The PDK used here is ASAP7 with modified .lib files: the timing, capacitance and power values were changed, while the .lef, .gds and wire RC files are unchanged. All results below are for the modified .lib, and differ from what the original PDK gives.

$ cat config.mk
export PLATFORM = asap7
export DESIGN_NAME = seg7_scan_driver_flat
export DESIGN_NICKNAME = d
export VERILOG_FILES = /design/src/rtl/seg7_pkg.sv /design/src/rtl/seg7_scan_driver_if.sv /design/src/rtl/seg7_slot_timer.sv /design/src/rtl/seg7_scan_driver.sv /design/src/flat_wrapper.sv
export SDC_FILE = /design/constraint.sdc
export NUM_CORES = 1
export LEC_CHECK = 0
export BC_NLDM_LIB_FILES = /design/modified/asap7sc7p5t_AO_RVT_FF_nldm_211120.lib /design/modified/asap7sc7p5t_INVBUF_RVT_FF_nldm_220122.lib /design/modified/asap7sc7p5t_OA_RVT_FF_nldm_211120.lib /design/modified/asap7sc7p5t_SIMPLE_RVT_FF_nldm_211120.lib /design/modified/asap7sc7p5t_SEQ_RVT_FF_nldm_220123.lib
export BUFFER_PORTS_ARGS = -buffer_cell BUFx2_ASAP7_75t_R
export CAP_MARGIN = 20
export CORE_UTILIZATION = 57
export CORNER = BC
export DETAILED_ROUTE_END_ITERATION = 12
export PLACE_DENSITY = 0.8
export SLEW_MARGIN = 20
export SYNTH_ARGS = -nofsm -noshare
export SYNTH_HDL_FRONTEND = slang
export SYNTH_SLANG_ARGS = --single-unit
$ cat constraint.sdc
# times in ps, capacitances in fF
create_clock -name clk -period 210 [get_ports clk]
set_input_delay 31.5 -clock clk [delete_from_list [all_inputs] [get_ports clk]]
set_output_delay 31.5 -clock clk [all_outputs]
set_load 1 [all_outputs]
$ cat src/rtl/seg7_pkg.sv
// -----------------------------------------------------------------------------
// seg7_pkg
//   Shared constants and types for the two-digit 7-segment scan driver.
//   - SEG_OFF / ZERO_GLYPH / AN_OFF : blanked segment bus, the "0" glyph and
//     the all-anodes-off vector (sliced to NUM_AN by the user)
//   - SEG_A..SEG_G                  : bit positions inside a {g,f,e,d,c,b,a}
//                                     pattern
//   - slot_idx_e / slot_pos_t       : which digit is being scanned, plus the
//                                     cycle count within that slot
//   - pack_digit()                  : gathers one digit's segments from the
//                                     per-segment [1:0] input lines
// -----------------------------------------------------------------------------
package seg7_pkg;

    localparam logic [6:0] SEG_OFF    = 7'h7F;
    localparam logic [6:0] ZERO_GLYPH = 7'b0111111;

    // Wide enough for any practical board; the top slices it to NUM_AN.
    localparam int                MAX_AN = 32;
    localparam logic [MAX_AN-1:0] AN_OFF = '1;

    localparam int SEG_A = 0;
    localparam int SEG_B = 1;
    localparam int SEG_C = 2;
    localparam int SEG_D = 3;
    localparam int SEG_E = 4;
    localparam int SEG_F = 5;
    localparam int SEG_G = 6;

    // Slot counter is carried zero-extended at this width, so REFRESH_DIV
    // up to 2**32 is representable.
    localparam int SLOT_CNT_W = 32;

    typedef enum logic {
        SLOT_ONES = 1'b0,
        SLOT_TENS = 1'b1
    } slot_idx_e;

    typedef struct packed {
        slot_idx_e             idx;
        logic [SLOT_CNT_W-1:0] cnt;
    } slot_pos_t;

    // Selects bit 'sel' of every segment line: sel=0 -> ones, sel=1 -> tens.
    function automatic logic [6:0] pack_digit(
        input logic [1:0] a,
        input logic [1:0] b,
        input logic [1:0] c,
        input logic [1:0] d,
        input logic [1:0] e,
        input logic [1:0] f,
        input logic [1:0] g,
        input logic       sel
    );
        logic [6:0] p;
        p        = '0;
        p[SEG_A] = a[sel];
        p[SEG_B] = b[sel];
        p[SEG_C] = c[sel];
        p[SEG_D] = d[sel];
        p[SEG_E] = e[sel];
        p[SEG_F] = f[sel];
        p[SEG_G] = g[sel];
        return p;
    endfunction

endpackage

$ cat src/rtl/seg7_scan_driver_if.sv
// -----------------------------------------------------------------------------
// seg7_scan_driver_if
//   Bundles the adder-stage inputs and the board display outputs of the scan
//   driver.
//   - en, A..G[1:0], DP : from the adder stage ([0]=ones, [1]=tens,
//                         active-high segments, DP=1 means negative)
//   - seg_n, dp_n, an_n : shared active-low segment bus, decimal point and
//                         per-digit anode enables
//   - frame_tick        : one-cycle pulse on the first cycle of each frame
//   Modports: master = adder/board side, slave = the scan driver.
// -----------------------------------------------------------------------------
interface seg7_scan_driver_if #(
    parameter int NUM_AN = 4
);
    logic              en;
    logic [1:0]        A;
    logic [1:0]        B;
    logic [1:0]        C;
    logic [1:0]        D;
    logic [1:0]        E;
    logic [1:0]        F;
    logic [1:0]        G;
    logic              DP;
    logic [6:0]        seg_n;
    logic              dp_n;
    logic [NUM_AN-1:0] an_n;
    logic              frame_tick;

    modport master (
        output en, A, B, C, D, E, F, G, DP,
        input  seg_n, dp_n, an_n, frame_tick
    );

    modport slave (
        input  en, A, B, C, D, E, F, G, DP,
        output seg_n, dp_n, an_n, frame_tick
    );
endinterface

$ cat src/rtl/seg7_slot_timer.sv
// -----------------------------------------------------------------------------
// seg7_slot_timer
//   Slot position counter for the scan driver. cnt runs 0..REFRESH_DIV-1;
//   each wrap toggles idx between the ones and tens slot, so a frame is two
//   slots.
//   Ports:
//     clk, rst_n  : clock, asynchronous active-low reset
//     pos_next    : position the counter will hold after this edge
//     frame_wrap  : high in the cycle whose edge ends the tens slot, i.e.
//                   the edge on which the next frame begins
// -----------------------------------------------------------------------------
module seg7_slot_timer
    import seg7_pkg::*;
#(
    parameter int REFRESH_DIV = 100000
) (
    input  logic      clk,
    input  logic      rst_n,
    output slot_pos_t pos_next,
    output logic      frame_wrap
);

    localparam int              CNT_W    = $clog2(REFRESH_DIV);
    localparam logic [CNT_W-1:0] CNT_LAST = CNT_W'(REFRESH_DIV - 1);

    logic [CNT_W-1:0] cnt_q;
    logic [CNT_W-1:0] cnt_d;
    slot_idx_e        idx_q;
    slot_idx_e        idx_d;
    logic             wrap;

    always_comb begin
        wrap       = (cnt_q == CNT_LAST);
        cnt_d      = wrap ? '0 : cnt_q + CNT_W'(1);
        idx_d      = idx_q;
        if (wrap) begin
            idx_d = (idx_q == SLOT_ONES) ? SLOT_TENS : SLOT_ONES;
        end
        frame_wrap = wrap && (idx_q == SLOT_TENS);

        pos_next.idx = idx_d;
        pos_next.cnt = SLOT_CNT_W'(cnt_d);
    end

    always_ff @(posedge clk or negedge rst_n) begin
        if (!rst_n) begin
            cnt_q <= '0;
            idx_q <= SLOT_ONES;
        end else begin
            cnt_q <= cnt_d;
            idx_q <= idx_d;
        end
    end

endmodule

$ cat src/rtl/seg7_scan_driver.sv
// -----------------------------------------------------------------------------
// seg7_scan_driver
//   Multiplexes the two-digit signed-adder display onto one shared segment bus
//   with per-digit anode enables. Inputs are snapshotted once per frame, so a
//   digit pair never tears mid-scan. Optional tens-digit leading-zero blanking
//   keeps the anode on when the sign must still be shown.
//   Parameters:
//     REFRESH_DIV : clk cycles per digit slot (>= 4)
//     GUARD       : cycles at slot start with all anodes off (1..REFRESH_DIV-2)
//     NUM_AN      : physical anodes; anodes 2..NUM_AN-1 stay off
//     BLANK_TENS  : 1 = blank a tens digit showing the "0" glyph
//   Ports:
//     clk, rst_n : clock, asynchronous active-low reset
//     bus        : slave side of seg7_scan_driver_if (en, A..G, DP in;
//                  seg_n, dp_n, an_n, frame_tick out)
//   Every output is a flop loaded from the next-state position/shadow, so the
//   value seen in a cycle matches that cycle's slot position and snapshot.
// -----------------------------------------------------------------------------
module seg7_scan_driver
    import seg7_pkg::*;
#(
    parameter int REFRESH_DIV = 100000,
    parameter int GUARD       = 16,
    parameter int NUM_AN      = 4,
    parameter int BLANK_TENS  = 1
) (
    input  logic                 clk,
    input  logic                 rst_n,
    seg7_scan_driver_if.slave    bus
);

    slot_pos_t pos_d;
    logic      frame_wrap;

    seg7_slot_timer #(
        .REFRESH_DIV (REFRESH_DIV)
    ) u_timer (
        .clk        (clk),
        .rst_n      (rst_n),
        .pos_next   (pos_d),
        .frame_wrap (frame_wrap)
    );

    // ---------------------------------------------------------------------
    // Frame snapshot: digit patterns in {g..a} order, [0]=ones, [1]=tens.
    // ---------------------------------------------------------------------
    logic [1:0][6:0] live_digit;
    logic [1:0][6:0] digit_q;
    logic [1:0][6:0] digit_d;
    logic            sign_q;
    logic            sign_d;

    for (genvar gi = 0; gi < 2; gi++) begin : g_live
        assign live_digit[gi] = pack_digit(bus.A, bus.B, bus.C, bus.D,
                                           bus.E, bus.F, bus.G, 1'(gi));
    end

    // The capture edge takes whatever is on the inputs at that edge.
    always_comb begin
        digit_d = digit_q;
        sign_d  = sign_q;
        if (frame_wrap) begin
            digit_d = live_digit;
            sign_d  = bus.DP;
        end
    end

    // ---------------------------------------------------------------------
    // Output decode on the next position / next snapshot.
    // ---------------------------------------------------------------------
    logic              idx_bit;
    logic              active;
    logic [6:0]        pat;
    logic              tens_zero;
    logic              lit;
    logic [6:0]        seg_d;
    logic              dp_n_d;
    logic [NUM_AN-1:0] an_d;
    logic              tick_d;

    always_comb begin
        idx_bit   = (pos_d.idx == SLOT_TENS);
        active    = bus.en && (pos_d.cnt >= SLOT_CNT_W'(GUARD));
        pat       = digit_d[idx_bit];
        tens_zero = (BLANK_TENS != 0) && idx_bit && (pat == ZERO_GLYPH);
        tick_d    = frame_wrap;

        seg_d  = SEG_OFF;
        dp_n_d = 1'b1;
        lit    = 1'b0;

        if (active) begin
            if (idx_bit) begin
                dp_n_d = ~sign_d;
            end
            if (tens_zero) begin
                // Leading zero: keep the anode only to show a minus sign,
                // with the segments dark.
                lit = sign_d;
            end else begin
                lit   = 1'b1;
                seg_d = ~pat;
            end
        end
    end

    for (genvar gi = 0; gi < NUM_AN; gi++) begin : g_an
        if (gi < 2) begin : g_digit
            assign an_d[gi] = ~(lit && (idx_bit == 1'(gi)));
        end else begin : g_spare
            assign an_d[gi] = 1'b1;
        end
    end

    // ---------------------------------------------------------------------
    // State and output registers.
    // ---------------------------------------------------------------------
    logic [6:0]        seg_q;
    logic              dp_n_q;
    logic [NUM_AN-1:0] an_q;
    logic              tick_q;

    always_ff @(posedge clk or negedge rst_n) begin
        if (!rst_n) begin
            digit_q <= '0;
            sign_q  <= 1'b0;
            seg_q   <= SEG_OFF;
            dp_n_q  <= 1'b1;
            an_q    <= AN_OFF[NUM_AN-1:0];
            tick_q  <= 1'b0;
        end else begin
            digit_q <= digit_d;
            sign_q  <= sign_d;
            seg_q   <= seg_d;
            dp_n_q  <= dp_n_d;
            an_q    <= an_d;
            tick_q  <= tick_d;
        end
    end

    assign bus.seg_n      = seg_q;
    assign bus.dp_n       = dp_n_q;
    assign bus.an_n       = an_q;
    assign bus.frame_tick = tick_q;

endmodule

$ cat src/flat_wrapper.sv
// flat-port wrapper written by rule: the top's interface ports become plain ports
module seg7_scan_driver_flat import seg7_pkg::*;
#(
    parameter int REFRESH_DIV = 100000,
    parameter int GUARD       = 16,
    parameter int NUM_AN      = 4,
    parameter int BLANK_TENS  = 1
)
  (clk, rst_n, bus_en, bus_A, bus_B, bus_C, bus_D, bus_E, bus_F, bus_G, bus_DP, bus_seg_n, bus_dp_n, bus_an_n, bus_frame_tick);
  seg7_scan_driver_if #(.NUM_AN(NUM_AN)) bus_i ();
  input  logic clk;
  input  logic rst_n;
  input wire logic [$bits(bus_i.en)-1:0] bus_en;
  input wire logic [$bits(bus_i.A)-1:0] bus_A;
  input wire logic [$bits(bus_i.B)-1:0] bus_B;
  input wire logic [$bits(bus_i.C)-1:0] bus_C;
  input wire logic [$bits(bus_i.D)-1:0] bus_D;
  input wire logic [$bits(bus_i.E)-1:0] bus_E;
  input wire logic [$bits(bus_i.F)-1:0] bus_F;
  input wire logic [$bits(bus_i.G)-1:0] bus_G;
  input wire logic [$bits(bus_i.DP)-1:0] bus_DP;
  output wire logic [$bits(bus_i.seg_n)-1:0] bus_seg_n;
  output wire logic [$bits(bus_i.dp_n)-1:0] bus_dp_n;
  output wire logic [$bits(bus_i.an_n)-1:0] bus_an_n;
  output wire logic [$bits(bus_i.frame_tick)-1:0] bus_frame_tick;
  assign bus_i.en = bus_en;
  assign bus_i.A = bus_A;
  assign bus_i.B = bus_B;
  assign bus_i.C = bus_C;
  assign bus_i.D = bus_D;
  assign bus_i.E = bus_E;
  assign bus_i.F = bus_F;
  assign bus_i.G = bus_G;
  assign bus_i.DP = bus_DP;
  assign bus_seg_n = bus_i.seg_n;
  assign bus_dp_n = bus_i.dp_n;
  assign bus_an_n = bus_i.an_n;
  assign bus_frame_tick = bus_i.frame_tick;
  seg7_scan_driver #(.REFRESH_DIV(REFRESH_DIV), .GUARD(GUARD), .NUM_AN(NUM_AN), .BLANK_TENS(BLANK_TENS)) u_core (.clk(clk), .rst_n(rst_n), .bus(bus_i));
endmodule
$ cat asap7_excerpts/config.mk
# From asap7/config.mk (excerpt)
# A value set with ?= is a default, which the design's own settings replace.
export DONT_USE_CELLS          = *x1p*_ASAP7* *xp*_ASAP7*
export DONT_USE_CELLS          += SDF* ICG*
export MIN_ROUTING_LAYER       ?= M2
export MIN_CLK_ROUTING_LAYER   ?= M4
export MAX_ROUTING_LAYER       ?= M7
$ cat asap7_excerpts/tech.lef
# From asap7/lef/asap7_tech_1x_201209.lef (excerpt)
LAYER M2
  TYPE ROUTING ;
  DIRECTION HORIZONTAL ;
  WIDTH 0.018 ;
  PITCH 0.045 0.036 ;
END M2
LAYER M3
  TYPE ROUTING ;
  DIRECTION VERTICAL ;
  PITCH 0.036 ;
  WIDTH 0.018 ;
END M3
LAYER M4
  TYPE ROUTING ;
  DIRECTION HORIZONTAL ;
  PITCH 0.048 ;
  WIDTH 0.024 ;
END M4
LAYER M5
  TYPE ROUTING ;
  DIRECTION VERTICAL ;
  PITCH 0.048 ;
  WIDTH 0.024 ;
END M5
LAYER M6
  TYPE ROUTING ;
  DIRECTION HORIZONTAL ;
  PITCH 0.064 ;
  WIDTH 0.032 ;
END M6
LAYER M7
  TYPE ROUTING ;
  DIRECTION VERTICAL ;
  PITCH 0.064 ;
  WIDTH 0.032 ;
  TYPE ROUTING ;
  DIRECTION VERTICAL ;
END M7
# From asap7/lef/asap7sc7p5t_28_R_1x_220121a.lef (excerpt)
SITE asap7sc7p5t
  CLASS CORE ;
  SIZE 0.054 BY 0.270 ;
END asap7sc7p5t
$ cat asap7_excerpts/setRC.tcl
# From asap7/setRC.tcl (excerpt)
# kohm/um and fF/um, for estimates until the routed wires are extracted.
set_layer_rc -layer M2 -resistance 4.62311E-02 -capacitance 1.84542E-01
set_layer_rc -layer M3 -resistance 3.63251E-02 -capacitance 1.53955E-01
set_layer_rc -layer M4 -resistance 2.03083E-02 -capacitance 1.89434E-01
set_layer_rc -layer M5 -resistance 1.93005E-02 -capacitance 1.71593E-01
set_layer_rc -layer M6 -resistance 1.18619E-02 -capacitance 1.76146E-01
set_layer_rc -layer M7 -resistance 1.25311E-02 -capacitance 1.47030E-01
set_wire_rc -signal -resistance 3.23151E-02 -capacitance 1.73323E-01
set_wire_rc -clock -resistance 5.13971E-02 -capacitance 1.44549E-01
$ cat asap7_excerpts/modified/cells.lib
/* modified .lib: these are not the original PDK's values */
/* Excerpt of the modified library that the flow read. It holds, for a selection of cell families,
   the type with the most total area after synthesis (run 1). It also covers part of the worst setup
   path after layout (run 1). Some of that path's arcs have their delay table, with only the index
   points near the path's slews and loads. Further tables are examples, with their first few index
   points only. Units and nominal conditions, the same in each file, are given once. Everything else
   is left out. */
/* /design/modified/asap7sc7p5t_AO_RVT_FF_nldm_211120.lib (modified) */
library (asap7sc7p5t_AO_RVT_FF_nldm_211120) {
  delay_model : table_lookup;
  capacitive_load_unit (1,ff);
  leakage_power_unit : "1pW";
  time_unit : "1ps";
  voltage_unit : "1V";
  input_threshold_pct_fall : 50;
  input_threshold_pct_rise : 50;
  nom_voltage : 0.77;
  output_threshold_pct_fall : 50;
  output_threshold_pct_rise : 50;
  slew_lower_threshold_pct_fall : 10;
  slew_lower_threshold_pct_rise : 10;
  slew_upper_threshold_pct_fall : 90;
  slew_upper_threshold_pct_rise : 90;
  lu_table_template (delay_template_7x7_x1) {
    variable_1 : input_net_transition;
    variable_2 : total_output_net_capacitance;
  }
  cell (AO21x1_ASAP7_75t_R) {
    area : 0.08748;
    leakage_power () {
      value : 68.8927;
    }
    pin (Y) {
      direction : output;
      function : "(A1 * A2) + (B)";
      timing () {
        related_pin : "A1";
        timing_sense : positive_unate;
        timing_type : combinational;
        cell_rise (delay_template_7x7_x1) {
          index_1 ("5, 10");
          index_2 ("0.72, 1.44, 2.88");
          values ( \
            "10.7058, 12.6808, 16.2183", \
            "11.4681, 13.4463, 16.9791" \
          );
        }
      }
    }
    pin (A1) {
      direction : input;
      capacitance : 0.570407;
    }
    pin (A2) {
      direction : input;
      capacitance : 0.583439;
    }
    pin (B) {
      direction : input;
      capacitance : 0.583706;
    }
  }
}
/* /design/modified/asap7sc7p5t_INVBUF_RVT_FF_nldm_220122.lib (modified) */
library (asap7sc7p5t_INVBUF_RVT_FF_nldm_211120) {
  lu_table_template (delay_template_7x7_x1) {
    variable_1 : input_net_transition;
    variable_2 : total_output_net_capacitance;
  }
  cell (BUFx2_ASAP7_75t_R) {
    area : 0.0729;
    leakage_power () {
      value : 86.9786;
    }
    pin (Y) {
      direction : output;
      function : "A";
      timing () {
        related_pin : "A";
        timing_sense : positive_unate;
        timing_type : combinational;
        cell_rise (delay_template_7x7_x1) {
          index_1 ("5, 10");
          index_2 ("1.44, 2.88");
          values ( \
            "6.54483, 7.72436", \
            "7.33125, 8.50777" \
          );
        }
      }
    }
    pin (A) {
      direction : input;
      capacitance : 0.652057;
    }
  }
  cell (INVx1_ASAP7_75t_R) {
    area : 0.04374;
    leakage_power () {
      value : 31.3116;
    }
    pin (Y) {
      direction : output;
      function : "!A";
      timing () {
        related_pin : "A";
        timing_sense : negative_unate;
        timing_type : combinational;
        cell_rise (delay_template_7x7_x1) {
          index_1 ("5, 10");
          index_2 ("0.72, 1.44");
          values ( \
            "4.27289, 5.8976", \
            "5.48885, 7.2811" \
          );
        }
      }
    }
    pin (A) {
      direction : input;
      capacitance : 0.594833;
    }
  }
}
/* /design/modified/asap7sc7p5t_OA_RVT_FF_nldm_211120.lib (modified) */
library (asap7sc7p5t_OA_RVT_FF_nldm_211120) {
  lu_table_template (delay_template_7x7_x1) {
    variable_1 : input_net_transition;
    variable_2 : total_output_net_capacitance;
  }
  power_lut_template (power_template_7x7_x1) {
    variable_1 : input_transition_time;
    variable_2 : total_output_net_capacitance;
  }
  cell (OA21x2_ASAP7_75t_R) {
    area : 0.10206;
    leakage_power () {
      value : 124.313;
    }
    pin (Y) {
      direction : output;
      function : "(A1 * B) + (A2 * B)";
      timing () {
        related_pin : "A1";
        timing_sense : positive_unate;
        timing_type : combinational;
        cell_rise (delay_template_7x7_x1) {
          index_1 ("5, 10, 20");
          index_2 ("1.44, 2.88");
          values ( \
            "10.4149, 12.1", \
            "11.388, 13.0735", \
            "13.2539, 14.922" \
          );
        }
      }
      internal_power () {
        related_pin : "B";
        when : "(!A1 * A2)";
        rise_power (power_template_7x7_x1) {
          index_1 ("5, 10, 20");
          index_2 ("1.44, 2.88, 5.76");
          values ( \
            "0.245421, 0.256779, 0.269435", \
            "0.238752, 0.249356, 0.262685", \
            "0.233376, 0.240964, 0.245639" \
          );
        }
      }
    }
    pin (A1) {
      direction : input;
      capacitance : 0.624541;
    }
    pin (A2) {
      direction : input;
      capacitance : 0.654975;
    }
    pin (B) {
      direction : input;
      capacitance : 0.642684;
    }
  }
}
/* /design/modified/asap7sc7p5t_SIMPLE_RVT_FF_nldm_211120.lib (modified) */
library (asap7sc7p5t_SIMPLE_RVT_FF_nldm_250407) {
  lu_table_template (delay_template_7x7) {
    variable_1 : input_net_transition;
    variable_2 : total_output_net_capacitance;
  }
  power_lut_template (power_template_7x7) {
    variable_1 : input_transition_time;
    variable_2 : total_output_net_capacitance;
  }
  cell (AND3x1_ASAP7_75t_R) {
    area : 0.08748;
    cell_leakage_power : 66.4168;
    leakage_power () {
      value : 66.4168;
    }
    pin (Y) {
      direction : output;
      function : "(A * B * C)";
      timing () {
        related_pin : "C";
        timing_sense : positive_unate;
        timing_type : combinational;
        cell_fall (delay_template_7x7) {
          index_1 ("5, 10, 20");
          index_2 ("1.44, 2.88");
          values ( \
            "8.56006, 10.8196", \
            "9.63437, 11.8987", \
            "11.4931, 13.7775" \
          );
        }
      }
    }
    pin (A) {
      direction : input;
      capacitance : 0.614123;
    }
    pin (B) {
      direction : input;
      capacitance : 0.5757;
    }
    pin (C) {
      direction : input;
      capacitance : 0.606692;
    }
  }
  cell (NAND2x1_ASAP7_75t_R) {
    area : 0.08748;
    cell_leakage_power : 60.6089;
    leakage_power () {
      value : 60.6089;
    }
    pin (Y) {
      direction : output;
      function : "(!A) + (!B)";
      timing () {
        related_pin : "A";
        timing_sense : negative_unate;
        timing_type : combinational;
        cell_rise (delay_template_7x7) {
          index_1 ("5, 10");
          index_2 ("0.72, 1.44, 2.88");
          values ( \
            "4.73051, 5.95189, 8.32607", \
            "5.73033, 6.959, 9.34935" \
          );
        }
      }
      internal_power () {
        related_pin : "B";
        rise_power (power_template_7x7) {
          index_1 ("5, 10");
          index_2 ("0.72, 1.44");
          values ( \
            "0.246042, 0.269004", \
            "0.224405, 0.244327" \
          );
        }
      }
    }
    pin (A) {
      direction : input;
      capacitance : 1.11135;
    }
    pin (B) {
      direction : input;
      capacitance : 1.11297;
    }
  }
  cell (NOR2x1_ASAP7_75t_R) {
    area : 0.08748;
    cell_leakage_power : 39.4507;
    leakage_power () {
      value : 39.4507;
    }
    pin (Y) {
      direction : output;
      function : "(!A * !B)";
    }
    pin (A) {
      direction : input;
      capacitance : 1.06765;
    }
    pin (B) {
      direction : input;
      capacitance : 1.08211;
    }
  }
  cell (NOR2x2_ASAP7_75t_R) {
    area : 0.1458;
    pin (Y) {
      direction : output;
      function : "(!A * !B)";
      timing () {
        related_pin : "B";
        timing_sense : negative_unate;
        timing_type : combinational;
        cell_rise (delay_template_7x7) {
          index_1 ("10, 20");
          index_2 ("2.88, 5.76, 11.52");
          values ( \
            "8.14258, 11.3935, 17.7698", \
            "10.2324, 14.059, 20.468" \
          );
        }
      }
    }
    pin (A) {
      direction : input;
      capacitance : 2.06614;
    }
    pin (B) {
      direction : input;
      capacitance : 2.18205;
    }
  }
  cell (OR3x1_ASAP7_75t_R) {
    area : 0.08748;
    cell_leakage_power : 69.1664;
    leakage_power () {
      value : 69.1664;
    }
    pin (Y) {
      direction : output;
      function : "(A) + (B) + (C)";
    }
    pin (A) {
      direction : input;
      capacitance : 0.588326;
    }
    pin (B) {
      direction : input;
      capacitance : 0.551868;
    }
    pin (C) {
      direction : input;
      capacitance : 0.581641;
    }
  }
  cell (OR5x1_ASAP7_75t_R) {
    area : 0.11664;
    pin (Y) {
      direction : output;
      function : "(A) + (B) + (C) + (D) + (E)";
      timing () {
        related_pin : "E";
        timing_sense : positive_unate;
        timing_type : combinational;
        cell_fall (delay_template_7x7) {
          index_1 ("10, 20, 40");
          index_2 ("2.88, 5.76");
          values ( \
            "34.5726, 41.7929", \
            "35.8048, 43.0143", \
            "37.8429, 45.0793" \
          );
        }
      }
    }
    pin (A) {
      direction : input;
      capacitance : 0.510606;
    }
    pin (B) {
      direction : input;
      capacitance : 0.47023;
    }
    pin (C) {
      direction : input;
      capacitance : 0.468427;
    }
    pin (D) {
      direction : input;
      capacitance : 0.468792;
    }
    pin (E) {
      direction : input;
      capacitance : 0.505484;
    }
  }
  cell (TIEHIx1_ASAP7_75t_R) {
    area : 0.04374;
    cell_leakage_power : 0.639986;
    leakage_power () {
      value : 0.639986;
    }
    pin (H) {
      direction : output;
      function : "1";
    }
  }
  cell (XNOR2x2_ASAP7_75t_R) {
    area : 0.16038;
    cell_leakage_power : 118.861;
    leakage_power () {
      value : 118.861;
    }
    pin (Y) {
      direction : output;
      function : "(A * B) + (!A * !B)";
      timing () {
        related_pin : "A";
        timing_sense : non_unate;
        timing_type : combinational;
        cell_rise (delay_template_7x7) {
          index_1 ("5, 10, 20");
          index_2 ("1.44, 2.88, 5.76");
          values ( \
            "10.9897, 12.1914, 14.349", \
            "11.6021, 12.8067, 14.962", \
            "12.6738, 13.8769, 16.0378" \
          );
        }
      }
    }
    pin (A) {
      direction : input;
      capacitance : 0.963194;
    }
    pin (B) {
      direction : input;
      capacitance : 0.902763;
    }
  }
}
/* /design/modified/asap7sc7p5t_SEQ_RVT_FF_nldm_220123.lib (modified) */
library (asap7sc7p5t_SEQ_RVT_FF_nldm_220123) {
  lu_table_template (delay_template_7x7) {
    variable_1 : input_net_transition;
    variable_2 : total_output_net_capacitance;
  }
  power_lut_template (passive_power_template_7x1) {
    variable_1 : input_transition_time;
  }
  cell (DFFASRHQNx1_ASAP7_75t_R) {
    area : 0.37908;
    leakage_power () {
      value : 141.097;
    }
    pin (QN) {
      direction : output;
      function : "IQN";
      timing () {
        related_pin : "CLK";
        timing_sense : non_unate;
        timing_type : rising_edge;
        cell_fall (delay_template_7x7) {
          index_1 ("5, 10, 20, 40");
          index_2 ("1.44, 2.88, 5.76, 11.52");
          values ( \
            "26.2865, 30.3918, 36.6534, 46.7517", \
            "27.2856, 31.3914, 37.6512, 47.7491", \
            "29.103, 33.2144, 39.4745, 49.5706", \
            "31.7985, 35.9039, 42.169, 52.2713" \
          );
        }
      }
    }
    pin (CLK) {
      direction : input;
      capacitance : 0.588688;
      internal_power () {
        when : "(!D * !RESETN * !SETN * !QN)";
        rise_power (passive_power_template_7x1) {
          index_1 ("5, 10");
          values ( \
            "0.34119, 0.336253" \
          );
        }
      }
    }
    pin (D) {
      direction : input;
      capacitance : 0.729412;
    }
    pin (RESETN) {
      direction : input;
      capacitance : 0.939404;
    }
    pin (SETN) {
      direction : input;
      capacitance : 1.36242;
    }
    ff (IQN,IQNN) {
      clear : "!SETN";
      clocked_on : "CLK";
      next_state : "!D";
      preset : "!RESETN";
    }
  }
}
(results with the modified .lib)
# ---- Use of the excerpt's cells after synthesis (run 1)
# lib_cell count area_um2
set synth_cell_usage {}
lappend synth_cell_usage {DFFASRHQNx1 44 16.680}
lappend synth_cell_usage {OA21x2 15 1.531}
lappend synth_cell_usage {NAND2x1 17 1.487}
lappend synth_cell_usage {OR3x1 17 1.487}
lappend synth_cell_usage {NOR2x1 14 1.225}
lappend synth_cell_usage {AND3x1 12 1.050}
lappend synth_cell_usage {INVx1 24 1.050}
lappend synth_cell_usage {AO21x1 11 0.962}
lappend synth_cell_usage {XNOR2x2 4 0.642}
lappend synth_cell_usage {BUFx2 8 0.583}
lappend synth_cell_usage {OR5x1 3 0.350}
lappend synth_cell_usage {NOR2x2 1 0.146}
lappend synth_cell_usage {TIEHIx1 1 0.044}
lappend synth_cell_usage {{types not in the excerpt (15)} 54 6.167}
lappend synth_cell_usage {total 225 33.403}

# ---- Worst setup path after layout (run 1), arc by arc
# Extracted parasitics: loads include the wires, and delays are computed at the effective capacitance, not at the whole load.
dict set report layout_launch {
  path_kind {reg2reg}
  launch_clk_at_ps 20.9
}
# lib_cell pins edge_in_out input_wire_delay_ps input_slew_ps output_load_fF arc_delay_ps
set layout_arcs {}
lappend layout_arcs {DFFASRHQNx1 {CLK to QN} {rise to fall} 0.0 17.5 3.28 33.5}
lappend layout_arcs {OR5x1 {C to Y} {fall to fall} 0.2 19.2 3.77 36.7}
lappend layout_arcs {OR5x1 {E to Y} {fall to fall} 0.4 23.9 3.98 38.8}
lappend layout_arcs {OR4x1 {C to Y} {fall to fall} 0.3 24.9 0.68 24.0}
lappend layout_arcs {AND3x1 {C to Y} {fall to fall} 0.0 8.2 1.53 9.4}
lappend layout_arcs {OR3x1 {B to Y} {fall to fall} 0.1 6.5 2.22 20.7}
lappend layout_arcs {NOR2x2 {B to Y} {fall to rise} 0.2 13.9 6.61 13.0}
lappend layout_arcs {OR4x1 {D to Y} {rise to rise} 1.1 21.1 0.95 13.7}
dict set report layout_path_end {
  arrival_time_ps 213.0
  t_required_ps 221.9
  slack_ps 9.0
}

(results with the modified .lib)
==> results list, run 1 <==
* Standard cell core area: 57.6 um2
- Post-detail-place hpwl: 416 um
- Maximum clock skew at final layout: 2.66 ps
- From left edge to right edge, the die measures 9.66 um.
* Total count of hold-check failures in the final report: 0
- Final routed wirelength across all metal layers: 552 um
- TritonCTS built the clock tree.
* Overall fraction of global-route tracks in use: 7.95%
- Count of cells along the worst hold path: 2
* Worst Setup SP: u_core.u_timer.cnt_q[2]
- Summing every instance area after synthesis gives 33.4 um2.
- Fraction of layout instances using a drive strength above 1: 27.5%
- Final min period: 201 ps
- The number of setup buffers added after CTS is 0.
- The path class of the tightest hold or removal check is in -> reg.
- Ports placed on the boundary: 31
- Worst Path Arrival: 213 ps
- IR analysis of the VDD net gives a maximum drop of 3240 uV.
* CP Launch Type: flip-flop
- Once the floorplan was initialized, standard cells occupied 58.0% of the core.
* Worst setup path class: reg -> reg
- Diodes inserted: 0
* Die height: 9.66 um
- Cts-stage hold buffer count: 0
- Total setup violations reported at the end of the flow: 0
- Worst-case headroom to the max-slew limit: 69.4%
* Maximum number of pins on one net before global-route repair: 45
* Power per cell area: 10600 mW/mm2
* Cell variety after synth: 28
* GP Congestion: 0.544
* First-pass GRT wire length: 940 um
- Post-route clock period utilization: 95.7%
- Area growth from synthesis to layout: 19.7%
* Worst skew pair latency: 21 ps
* Sequential fraction of the synthesis area: 49.9%
- Crit path capture: u_core.bus.seg_n[1]
* Maximum Capacitance Violations: 0
- Dividing the detail-routed via count by the number of cells gives 6.28.
- Remaining global-route overflow: 0
- First-pass iteration count of the detailed router: 3
- The run finished with clean final reports.
- Top post-synthesis cells by count: DFFASRHQNx1, INVx1, NAND2x1, OR3x1, OA21x2
- Counting cells, the worst reg-to-reg path comes to 7.
* Yosys warns: 1
- Setup total negative slack on the finished layout was measured at 0 ps.
* Maximum clock path buffer count: 2
- The largest total area in the synthesized netlist belongs to DFFASRHQNx1.
- STA classifies the critical path endpoint as a flip-flop.
* Via count of the first global-routing pass: 2112
* Setup repair after global routing missed its margin: false
- Final Util: 69.5%
* R2r endpoint: u_core.bus.seg_n[1]
- The layout has 319 filler cells.
- Number of remaining DRC errors: 0
- Buffers placed on the I/O ports in this run total 28.
- TritonCTS Buffers: 5
- The H-tree was split into 2 levels.
* Routed vias: 2268
- Number of clock sinks: 44
* Cell types with the largest area share after synthesis: DFFASRHQNx1, OA21x2, NAND2x1
* Post-route ant nets: 0
* Most common cell in the netlist: DFFASRHQNx1
- Detailed-route wire length per cell: 1.53 um
- The worst register-to-register path has a setup slack of 9 ps.
* Critical path fanouts, max: 10
- Averaged over all synthesized cells, the footprint is 0.148 um2.
- Seq cells post-synth: 44
- For the pin with the worst max-slew slack, the measured transition is 97.8 ps.
* Count of final max-slew check failures: 0
* Cells after synthesis: 225
- Violation count after the first detailed-route iteration: 53
* LEAKAGE: 18.5 nW
- Nets: 322
- In this run the critical register-to-register path is launched from u_core.u_timer.cnt_q[2].
* Floorplan die area: 93.2 um2
- Peak Freq: 4.97 GHz
- FFs w/ async S/R, synth: 100%
- Fraction of synthesized cell area taken by the top area cell type: 49.9%
- The root buffer cell chosen for the clock tree is BUFx2.
- At the worst endpoint, the required time is 222 ps.
- After clock tree synthesis, the clock-pin slew on the worst setup and hold paths is 17 ps.
- In the synthesized netlist the dominant register cell turns out to be DFFASRHQNx1.
* Number of rows created at floorplan: 28
* Count of instances resized after the clock tree is built: 0
report_power, final:
group | switching (mW) | internal (mW)
Combinational | 0.0202 | 0.00522
Sequential | 0.0000860 | 0.203
Clock | 0.114 | 0.0801
registers in the layout, summed over array words and instances, names as in the netlist:
name / flops
u_core.bus.an_n: 2
u_core.u_timer.idx_q: 1
u_core.sign_q: 1
u_core.bus.seg_n: 7
u_core.digit_q: 14
u_core.bus.dp_n: 1
u_core.u_timer.cnt_q: 17
u_core.bus.frame_tick: 1
cell type report:
cell class	instances	area, um2	area share [%]
clock buffers	6	0.802	2.01
clock inverters	2	0.102	0.255
inverters	24	1.05	2.63
multi-input cells	147	15.0	37.4
flip-flops and latches	44	16.7	41.7
well taps	56	1.63	4.08
tie cells	46	2.01	5.03
repair buffers	36	2.74	6.86
worst max-delay path: stages, from the launching register on:
cell         delay, ps
DFFASRHQNx1         34
OR5x1               37
OR5x1               39
OR4x1               24
AND3x1               9
OR3x1               21
NOR2x2              13
OR4x1               14
logic make-up after synthesis:
group                     share of synthesized area, %
and+or+nand+nor                                   28.9
DFF                                               49.9
AOI/OAI and AO/OA                                 12.0
buffers and inverters                             5.15
xor gates and xnor gates                          3.84
other                                            0.131
how the worst min path moves through the flow:
stage	start	end	slack (ps)
finish	bus_E[1]	u_core.digit_q[11]	16
global route	bus_G[1]	u_core.digit_q[13]	16
CTS	bus_G[1]	u_core.digit_q[13]	17
detailed placement	u_core.u_timer.cnt_q[0]	u_core.u_timer.cnt_q[0]	27
global placement	u_core.u_timer.cnt_q[0]	u_core.u_timer.cnt_q[0]	27
floorplan	rst_n	u_core.bus.an_n[0]	15
stage by stage:
step / setup slack (ps) / total power, mW / area [um2] / hold slack (ps) / cells
after global routing: 6.02 / 0.433 / 40.0 / 15.9 / 361
after detailed placement: 13.2 / 0.234 / 39.1 / 26.7 / 353
final: 8.97 / 0.423 / 40.0 / 16.4 / 361
after CTS: 10.3 / 0.423 / 40.0 / 17.0 / 361
after floorplan: 20.1 / 0.220 / 35.4 / 14.7 / 270
after global placement: 15.1 / 0.234 / 39.1 / 26.5 / 353
metal layers:
layer / up-vias / global-route usage, % / routed length [um]
M1: 883 / - / -
M2: 1243 / 18.2 / 213
M3: 127 / 15.7 / 266
M4: 15 / 2.68 / 58
M5: 0 / 2.32 / 14
M6: 0 / 0 / 0
M7: - / 0 / 0
placed cells by master (no fill, tap or decap), types with 2 or more instances in the layout:
cell | netlist | layout
OA21x2 | 15 | 15
XNOR2x2 | 4 | 4
DFFASRHQNx1 | 44 | 44
OR2x2 | 4 | 4
AOI21x1 | 2 | 2
AND3x1 | 12 | 12
BUFx3 | 1 | 8
INVx1 | 24 | 25
OR4x1 | 10 | 10
AND2x2 | 8 | 8
OAI21x1 | 3 | 3
AO21x1 | 11 | 11
XOR2x2 | 4 | 4
NOR3x1 | 3 | 3
NAND3x1 | 2 | 2
AND5x1 | 2 | 2
TIEHIx1 | 1 | 46
OR3x1 | 17 | 17
NOR2x1 | 14 | 14
BUFx2 | 8 | 33
OR5x1 | 3 | 3
NAND2x1 | 17 | 17
OA211x2 | 4 | 4
AND4x1 | 8 | 8
Power figures use the tool's default switching activity.
==> run 2, diff against run 1 <==
--- a/config.mk
+++ b/config.mk
@@ -10,9 +10,9 @@
 export CAP_MARGIN = 20
 export CORE_UTILIZATION = 57
 export CORNER = BC
+export CTS_BUF_LIST = BUFx8_ASAP7_75t_R
 export DETAILED_ROUTE_END_ITERATION = 12
 export PLACE_DENSITY = 0.8
-export SLEW_MARGIN = 20
 export SYNTH_ARGS = -nofsm -noshare
 export SYNTH_HDL_FRONTEND = slang
 export SYNTH_SLANG_ARGS = --single-unit
(results with the modified .lib)
==> results list, run 2 (synthesized netlist as in run 1, its figures left out) <==
- Post-CTS repair timing setup buffer count: 0 (unchanged)
* Reg-to-reg critical path startpoint: u_core.u_timer.cnt_q[2]
- Routed vias: 2259 (-0.40%)
- Area growth from synthesis to layout: 20.2%
- Setup repair after global routing left no endpoint under its margin.
- Worst skew pair latency: 20 ps (-2 ps)
- The length of routed M3 wiring is 268 um (+0.75%).
* Worst setup path class: reg -> reg
- GP Congestion: 0.544 (unchanged)
- The transition time at the pin with the least slew margin came to 101 ps (+3.49 ps).
* Detailed-route wire length per cell: 1.53 um (unchanged)
- The number of top-level pins is 31 (unchanged).
- Cell-internal power: 305 uW (+5.7%)
- Count of final max-slew check failures: 0 (unchanged)
- The number of clock buffers inserted by TritonCTS was 5 (unchanged).
* Most flop-heavy register: u_core.u_timer.cnt_q
- Critical path fanouts, max: 10 (unchanged)
* Fraction of layout instances using a drive strength above 1: 27.5% (unchanged)
- The most critical setup path has its startpoint at u_core.u_timer.cnt_q[2].
- Maximum Capacitance Violations: 0 (unchanged)
- The hold-fix buffer count after cts is 0 (unchanged).
* Class of the tightest hold or removal check: in -> reg
- The static power due to leakage was 18.7 nW (+0.89%).
- The total global-route track usage is 7.96% (+0.0080 points).
- Wire length on M4: 68 um (+17%)
- Leaving out fill and tap cells, the most frequent cell in the layout is TIEHIx1.
- Number of clock sinks: 44 (unchanged)
- The sequential group share of total power is 46.6% (-1.5 points).
* Data required time at the worst endpoint: 219 ps (-3 ps)
- The number of global-route vias before repair came to 2105 (-0.33%).
- The largest net degree at the start of global routing was 45 (unchanged).
- The count of input and output buffers is 28 (unchanged).
* Floorplan die area: 93.2 um2 (unchanged)
- The first-pass GRT wire length was 935 um (-0.53%).
- The setup skew after layout is 2.09 ps (-0.570 ps).
* Final min period: 200 ps (-0.619 ps)
- Setup Total Neg Slack: 0 ps (unchanged)
* Diodes inserted: 0 (unchanged)
- Critical path capture point type: flip-flop
- The number of placed cells counting well taps is 353 (unchanged).
- Final Util: 69.8% (+0.30 points)
- Worst-case headroom to the max-slew limit: 68.4% (-1.1 points)
* Count of instances resized after the clock tree is built: 0 (unchanged)
- Highest ir drop seen on vdd: 4220 uV (+30%)
- The number of flip-flops under the largest register name is 17 (unchanged).
- Worst Path Arrival: 210 ps (-3 ps)
* Violation count after the first detailed-route iteration: 70 (+32%)
- Post-detail-place hpwl: 416 um (unchanged)
* Remaining global-route overflow: 0 (unchanged)
- Number of remaining DRC errors: 0 (unchanged)
- STA classifies the critical path startpoint as a flip-flop.
- Effective utilization at floorplan: 58.0% (unchanged)
* Die height: 9.66 um (unchanged)
* Fillcell total: 311 (-2.5%)
* Outcome: finished, final reports clean
- Peak Freq: 4.99 GHz (+0.31%)
- The count of final setup violators is 0 (unchanged).
* Vias per std cell: 6.26 (-0.40%)
- The part of the cycle the worst path needs came to 95.4% (-0.29 points).
* Maximum clock path buffer count: 2 (unchanged)
- The power per unit of standard cell area is 11000 mW/mm2 (+4.1%).
- Horizontal die dimension: 9.66 um (unchanged)
* Final routed wirelength across all metal layers: 552 um (unchanged)
- Clock tree synthesis selected as its root buffer the cell BUFx8.
* Post-route ant nets: 0 (unchanged)
- Standard cell core area: 57.6 um2 (unchanged)
- The final instance count without filler cells came to 361 (unchanged).
- TritonCTS built the clock tree.
- The library cells used most frequently in the layout, excluding fill and tap cells, are TIEHIx1, DFFASRHQNx1, BUFx2.
- The switching power came to 137 uW (+2.1%).
- The first-pass iteration count of the detailed router is 4 (+1).
* Startpoint of the lowest-slack hold path: bus_E[1]
- CTS H-tree depth: 2 (unchanged)
* CTS clk-pin slew, worst paths: 10 ps (-7 ps)
- Combinational share of power: 5.7% (-0.3 points)
- Total count of hold-check failures in the final report: 0 (unchanged)
- The floorplan row count was 28 (unchanged).
- Nets: 322 (unchanged)
- Total routed wire length on the M2 layer: 200 um (-6.1%)
- The switching fraction of total power is 31.0% (-0.75 points).
- The portion of total power attributed to the clock network is 47.7% (+1.8 points).
[run 2: area by class of cell]
cell class	instances	area [um2]	area share, %
Multi-Input combinational cell	147	15.0	37.3
Sequential cell	44	16.7	41.5
Inverter	24	1.05	2.61
Tie cell	46	2.01	5.01
Timing Repair Buffer	36	2.74	6.83
Clock buffer	5	0.875	2.18
Clock inverter	3	0.204	0.508
Tap cell	56	1.63	4.07
[run 2: path summary, 6_finish.rpt]
kind | to | slack [ps] | cells past startpoint
worst max-delay path | u_core.bus.seg_n[1] | 10 | 7
worst min-delay path | u_core.digit_q[11] | 19 | 2
worst max register to register | u_core.bus.seg_n[1] | 10 | 7
worst min register to register | u_core.u_timer.cnt_q[0] | 27 | 1
max in group asynchronous | u_core.bus.seg_n[5] | 148 | 1
min in group asynchronous | u_core.u_timer.cnt_q[13] | 28 | 1
[run 2: through the flow]
step	hold slack (ps)	power [mW]	area [um2]	setup WS, ps
floorplan	14.7	0.220	35.4	20.1
global placement	26.5	0.234	39.1	15.1
detailed placement	26.7	0.234	39.1	13.2
CTS	20.5	0.445	40.2	11.7
global route	19.4	0.456	40.2	6.38
finish	19.1	0.442	40.2	9.59
[run 2: power groups by stage]
stage          Sequential [mW]  Combinational, mW  Clock, mW
3_3_place_gp             0.209             0.0250          0
5_1_grt                  0.206             0.0274      0.223
4_1_cts                  0.206             0.0252      0.213
6_report                 0.206             0.0254      0.211
2_1_floorplan            0.209             0.0104          0
3_5_place_dp             0.209             0.0252          0
[run 2: per-layer routing]
layer  GRT usage (%)  part of all wire (%)  up-vias
M7                 0                     0        -
M6                 0                     0        0
M2              18.2                    36     1223
M5              2.46                   2.5        0
M3              15.5                    49      137
M1                 -                     -      883
M4              2.90                    12       16
[run 2: critical path: stages (launching register included)]
cell         delay, ps
DFFASRHQNx1         32
OR5x1               37
OR5x1               39
OR4x1               24
AND3x1               9
OR3x1               21
NOR2x2              13
OR4x1               14
==> run 3, diff against run 2 <==
--- a/config.mk
+++ b/config.mk
@@ -5,14 +5,17 @@
 export SDC_FILE = /design/constraint.sdc
 export NUM_CORES = 1
 export LEC_CHECK = 0
+export ABC_CLOCK_PERIOD_IN_PS = 210
 export BC_NLDM_LIB_FILES = /design/modified/asap7sc7p5t_AO_RVT_FF_nldm_211120.lib /design/modified/asap7sc7p5t_INVBUF_RVT_FF_nldm_220122.lib /design/modified/asap7sc7p5t_OA_RVT_FF_nldm_211120.lib /design/modified/asap7sc7p5t_SIMPLE_RVT_FF_nldm_211120.lib /design/modified/asap7sc7p5t_SEQ_RVT_FF_nldm_220123.lib
 export BUFFER_PORTS_ARGS = -buffer_cell BUFx2_ASAP7_75t_R
-export CAP_MARGIN = 20
-export CORE_UTILIZATION = 57
+export CAP_MARGIN = 0
+export CELL_PAD_IN_SITES_DETAIL_PLACEMENT = 2
+export CELL_PAD_IN_SITES_GLOBAL_PLACEMENT = 2
+export CORE_UTILIZATION = 41
 export CORNER = BC
 export CTS_BUF_LIST = BUFx8_ASAP7_75t_R
 export DETAILED_ROUTE_END_ITERATION = 12
-export PLACE_DENSITY = 0.8
+export PLACE_DENSITY = 0.83
 export SYNTH_ARGS = -nofsm -noshare
 export SYNTH_HDL_FRONTEND = slang
 export SYNTH_SLANG_ARGS = --single-unit
(results with the modified .lib)
==> results list, run 3 (synthesized netlist as in run 1, its figures left out) <==
- Leaving out fill and tap cells, the most frequent cell in the layout is TIEHIx1.
* Worst path buffer plus inverter count: 1 (+1)
- In this run the worst hold path is classified as in -> reg.
- Post-route ant nets: 0 (unchanged)
- The number of diodes added for antenna fixing came to 0 (unchanged).
* Worst skew pair latency: 20 ps (about the same)
- Post-route non-filler standard cell count: 371 (+2.8%)
- TritonCTS Buffers: 5 (unchanged)
- The count of input and output buffers was 28 (unchanged).
* Detailed-route wire length per cell: 1.81 um (+18%)
* Standard cell core area: 79.9 um2 (+39%)
- Clock Root Buffer: BUFx8
- Wire length on M4: 37 um (-46%)
* Number of remaining DRC errors: 0 (unchanged)
- Max FFs per register: 17 (unchanged)
- The initial DRC count was 38 (-46%).
- Power per cell area: 10900 mW/mm2 (-1.2%)
* Worst Setup Slack, final: 11.7 ps (+2.07 ps)
- The largest net degree at the start of global routing came to 45 (unchanged).
- LEAKAGE: 18.6 nW (-0.34%)
* Nets: 322 (unchanged)
- Startpoint of the lowest-slack hold path: bus_G[1]
- Post-route clock period utilization: 94.4% (-0.99 points)
- Overall fraction of global-route tracks in use: 7.11% (-0.85 points)
- Count of final max-slew check failures: 0 (unchanged)
* Highest-count cells in the layout ignoring fill and taps: TIEHIx1, DFFASRHQNx1, BUFx2
* Number of rows created at floorplan: 33 (+18%)
- The quantity of gates resized following cts is 0 (unchanged).
- The detailed-route wire length is 672 um (+22%).
* Remaining global-route overflow: 0 (unchanged)
- Number of placed instances, taps included: 363 (+2.8%)
* Worst Setup SP: u_core.u_timer.cnt_q[2]
* Horizontal die dimension: 11.0 um (+14%)
* GP Congestion: 0.574 (+5.6%)
- The highest ir drop seen on vdd was 4080 uV (-3.3%).
- The slowest stage of the critical path is the OR5x1 cell.
- The total number of vias was 2329 (+3.1%).
- Maximum clock skew at final layout: 2.40 ps (+0.314 ps)
* Total setup violations reported at the end of the flow: 0 (unchanged)
- The initial standard-cell utilization of the core came to 41.8% (-16 points).
* Fraction of layout instances using a drive strength above 1: 27.2% (-0.33 points)
* Cts-stage hold buffer count: 0 (unchanged)
- The floorplan die area is 122 um2 (+30%).
- Worst path max stage delay: 37 ps (-2 ps)
* Cell-by-cell listing of the critical path: OR5x1 -> OR5x1 -> BUFx3 -> NOR2x1 -> OA22x2 -> OR5x1 -> NOR2x2 -> OR4x1
- The arrival time at the worst endpoint was 214 ps (+4 ps).
- The wire length the detailed router placed on M2 is 289 um (+45%).
- Worst setup path class: reg -> reg
- Grouping stages by cell kind, the critical path spends the most delay in simple AND/OR/NAND/NOR gates.
- Setup repair after global routing missed its margin: false
* Peak Freq: 5.04 GHz (+1.0%)
- Final hold slack: 19.5 ps (+0.355 ps)
- The clock edge transition at the registers on the reported setup and hold paths came to 10 ps (about the same).
- Total power draw: 439 uW (-0.64%)
- CP Launch Type: flip-flop
- The max-slew headroom at the worst pin came to 69.1% (+0.76 points).
- The length of routed M3 wiring came to 328 um (+22%).
- From synthesis to final layout, the design area changed by 20.9%.
* Dominant cell type by count on the critical path: OR5x1
* Maximum clock path buffer count: 2 (unchanged)
- The worst setup slack before clock tree synthesis was 16.0 ps (+2.78 ps).
- Data required time at the worst endpoint: 225 ps (+6 ps)
- The shortest clock period the worst path allows after layout was 198 ps (-2.07 ps).
- Critical path fanouts, max: 10 (unchanged)
- u_core.u_timer.cnt_q holds more flip-flops than any other register.
* Reg2reg setup slack: 12 ps (+2 ps)
* Final design area excluding fillers: 40.4 um2 (+0.58%)
- Post-CTS repair timing setup buffer count: 0 (unchanged)
- The detailed placer's ending HPWL is 506 um (+22%).
- Worst Tran Pin Value: 98.8 ps (-2.43 ps)
- Maximum Capacitance Violations: 0 (unchanged)
- First-pass iteration count of the detailed router: 3 (-1)
- The post-route setup TNS was 0 ps (unchanged).
- Ports placed on the boundary: 31 (unchanged)
- The total cell area at the placement stage was 39.4 um2 (+0.75%).
* CTS H-tree depth: 2 (unchanged)
- Critical path capture point type: flip-flop
* Via count of the first global-routing pass: 2320 (+10%)
* Vias per std cell: 6.28 (+0.32%)
- The worst register-to-register path begins at u_core.u_timer.cnt_q[2].
* Final Util: 50.6% (-19 points)
- TritonCTS clock tree: built
- The vertical die dimension is 11.0 um (+14%).
- The number of sinks on the clock net was 44 (unchanged).
- First-pass GRT wire length: 1130 um (+21%)
- The count of final hold-check violations is 0 (unchanged).
* Outcome: finished, final reports clean
run 3: changes by cell type in the layout (fill, tap and decap cells not counted):
cell / change
INVx1: +1
INVx5: -1
run 3: worst paths after layout:
path,endpoint,cells after the start
max in group asynchronous,u_core.bus.seg_n[5],1
worst max register to register,u_core.bus.seg_n[5],8
worst min register to register,u_core.u_timer.cnt_q[0],1
worst max-delay path,u_core.bus.seg_n[5],8
worst min-delay path,u_core.digit_q[13],2
min in group asynchronous,u_core.u_timer.cnt_q[11],1
run 3: power breakdown:
group	switching [mW]	internal [mW]
combinational	0.0203	0.00522
clock	0.116	0.0917
sequential	0.0000972	0.206
run 3: worst reg2reg max path, delay by kind of cell (launching register included):
family / cells / stage delay [ps]
and+or+nand+nor: 6 / 138
DFF: 1 / 32
AOI/OAI and AO/OA: 1 / 13
buffers and inverters: 1 / 10
run 3: final cells by class:
class	instances	area, um2
timing repair buffer	36	2.74
tap	66	1.92
fill	552	39.5
clock inverter	3	0.146
clock buffer	5	0.875
sequential	44	16.7
inverter	24	1.05
multi-input combinational	147	15.0
tie	46	2.01
run 3: per-layer routing:
metal	part of all wire [%]	vias to the layer above	GRT usage, %
M7	0	-	0
M6	0	0	0
M5	2.5	0	2.05
M4	5.5	19	2.10
M3	49	89	14.3
M2	43	1338	16.3
M1	-	883	-
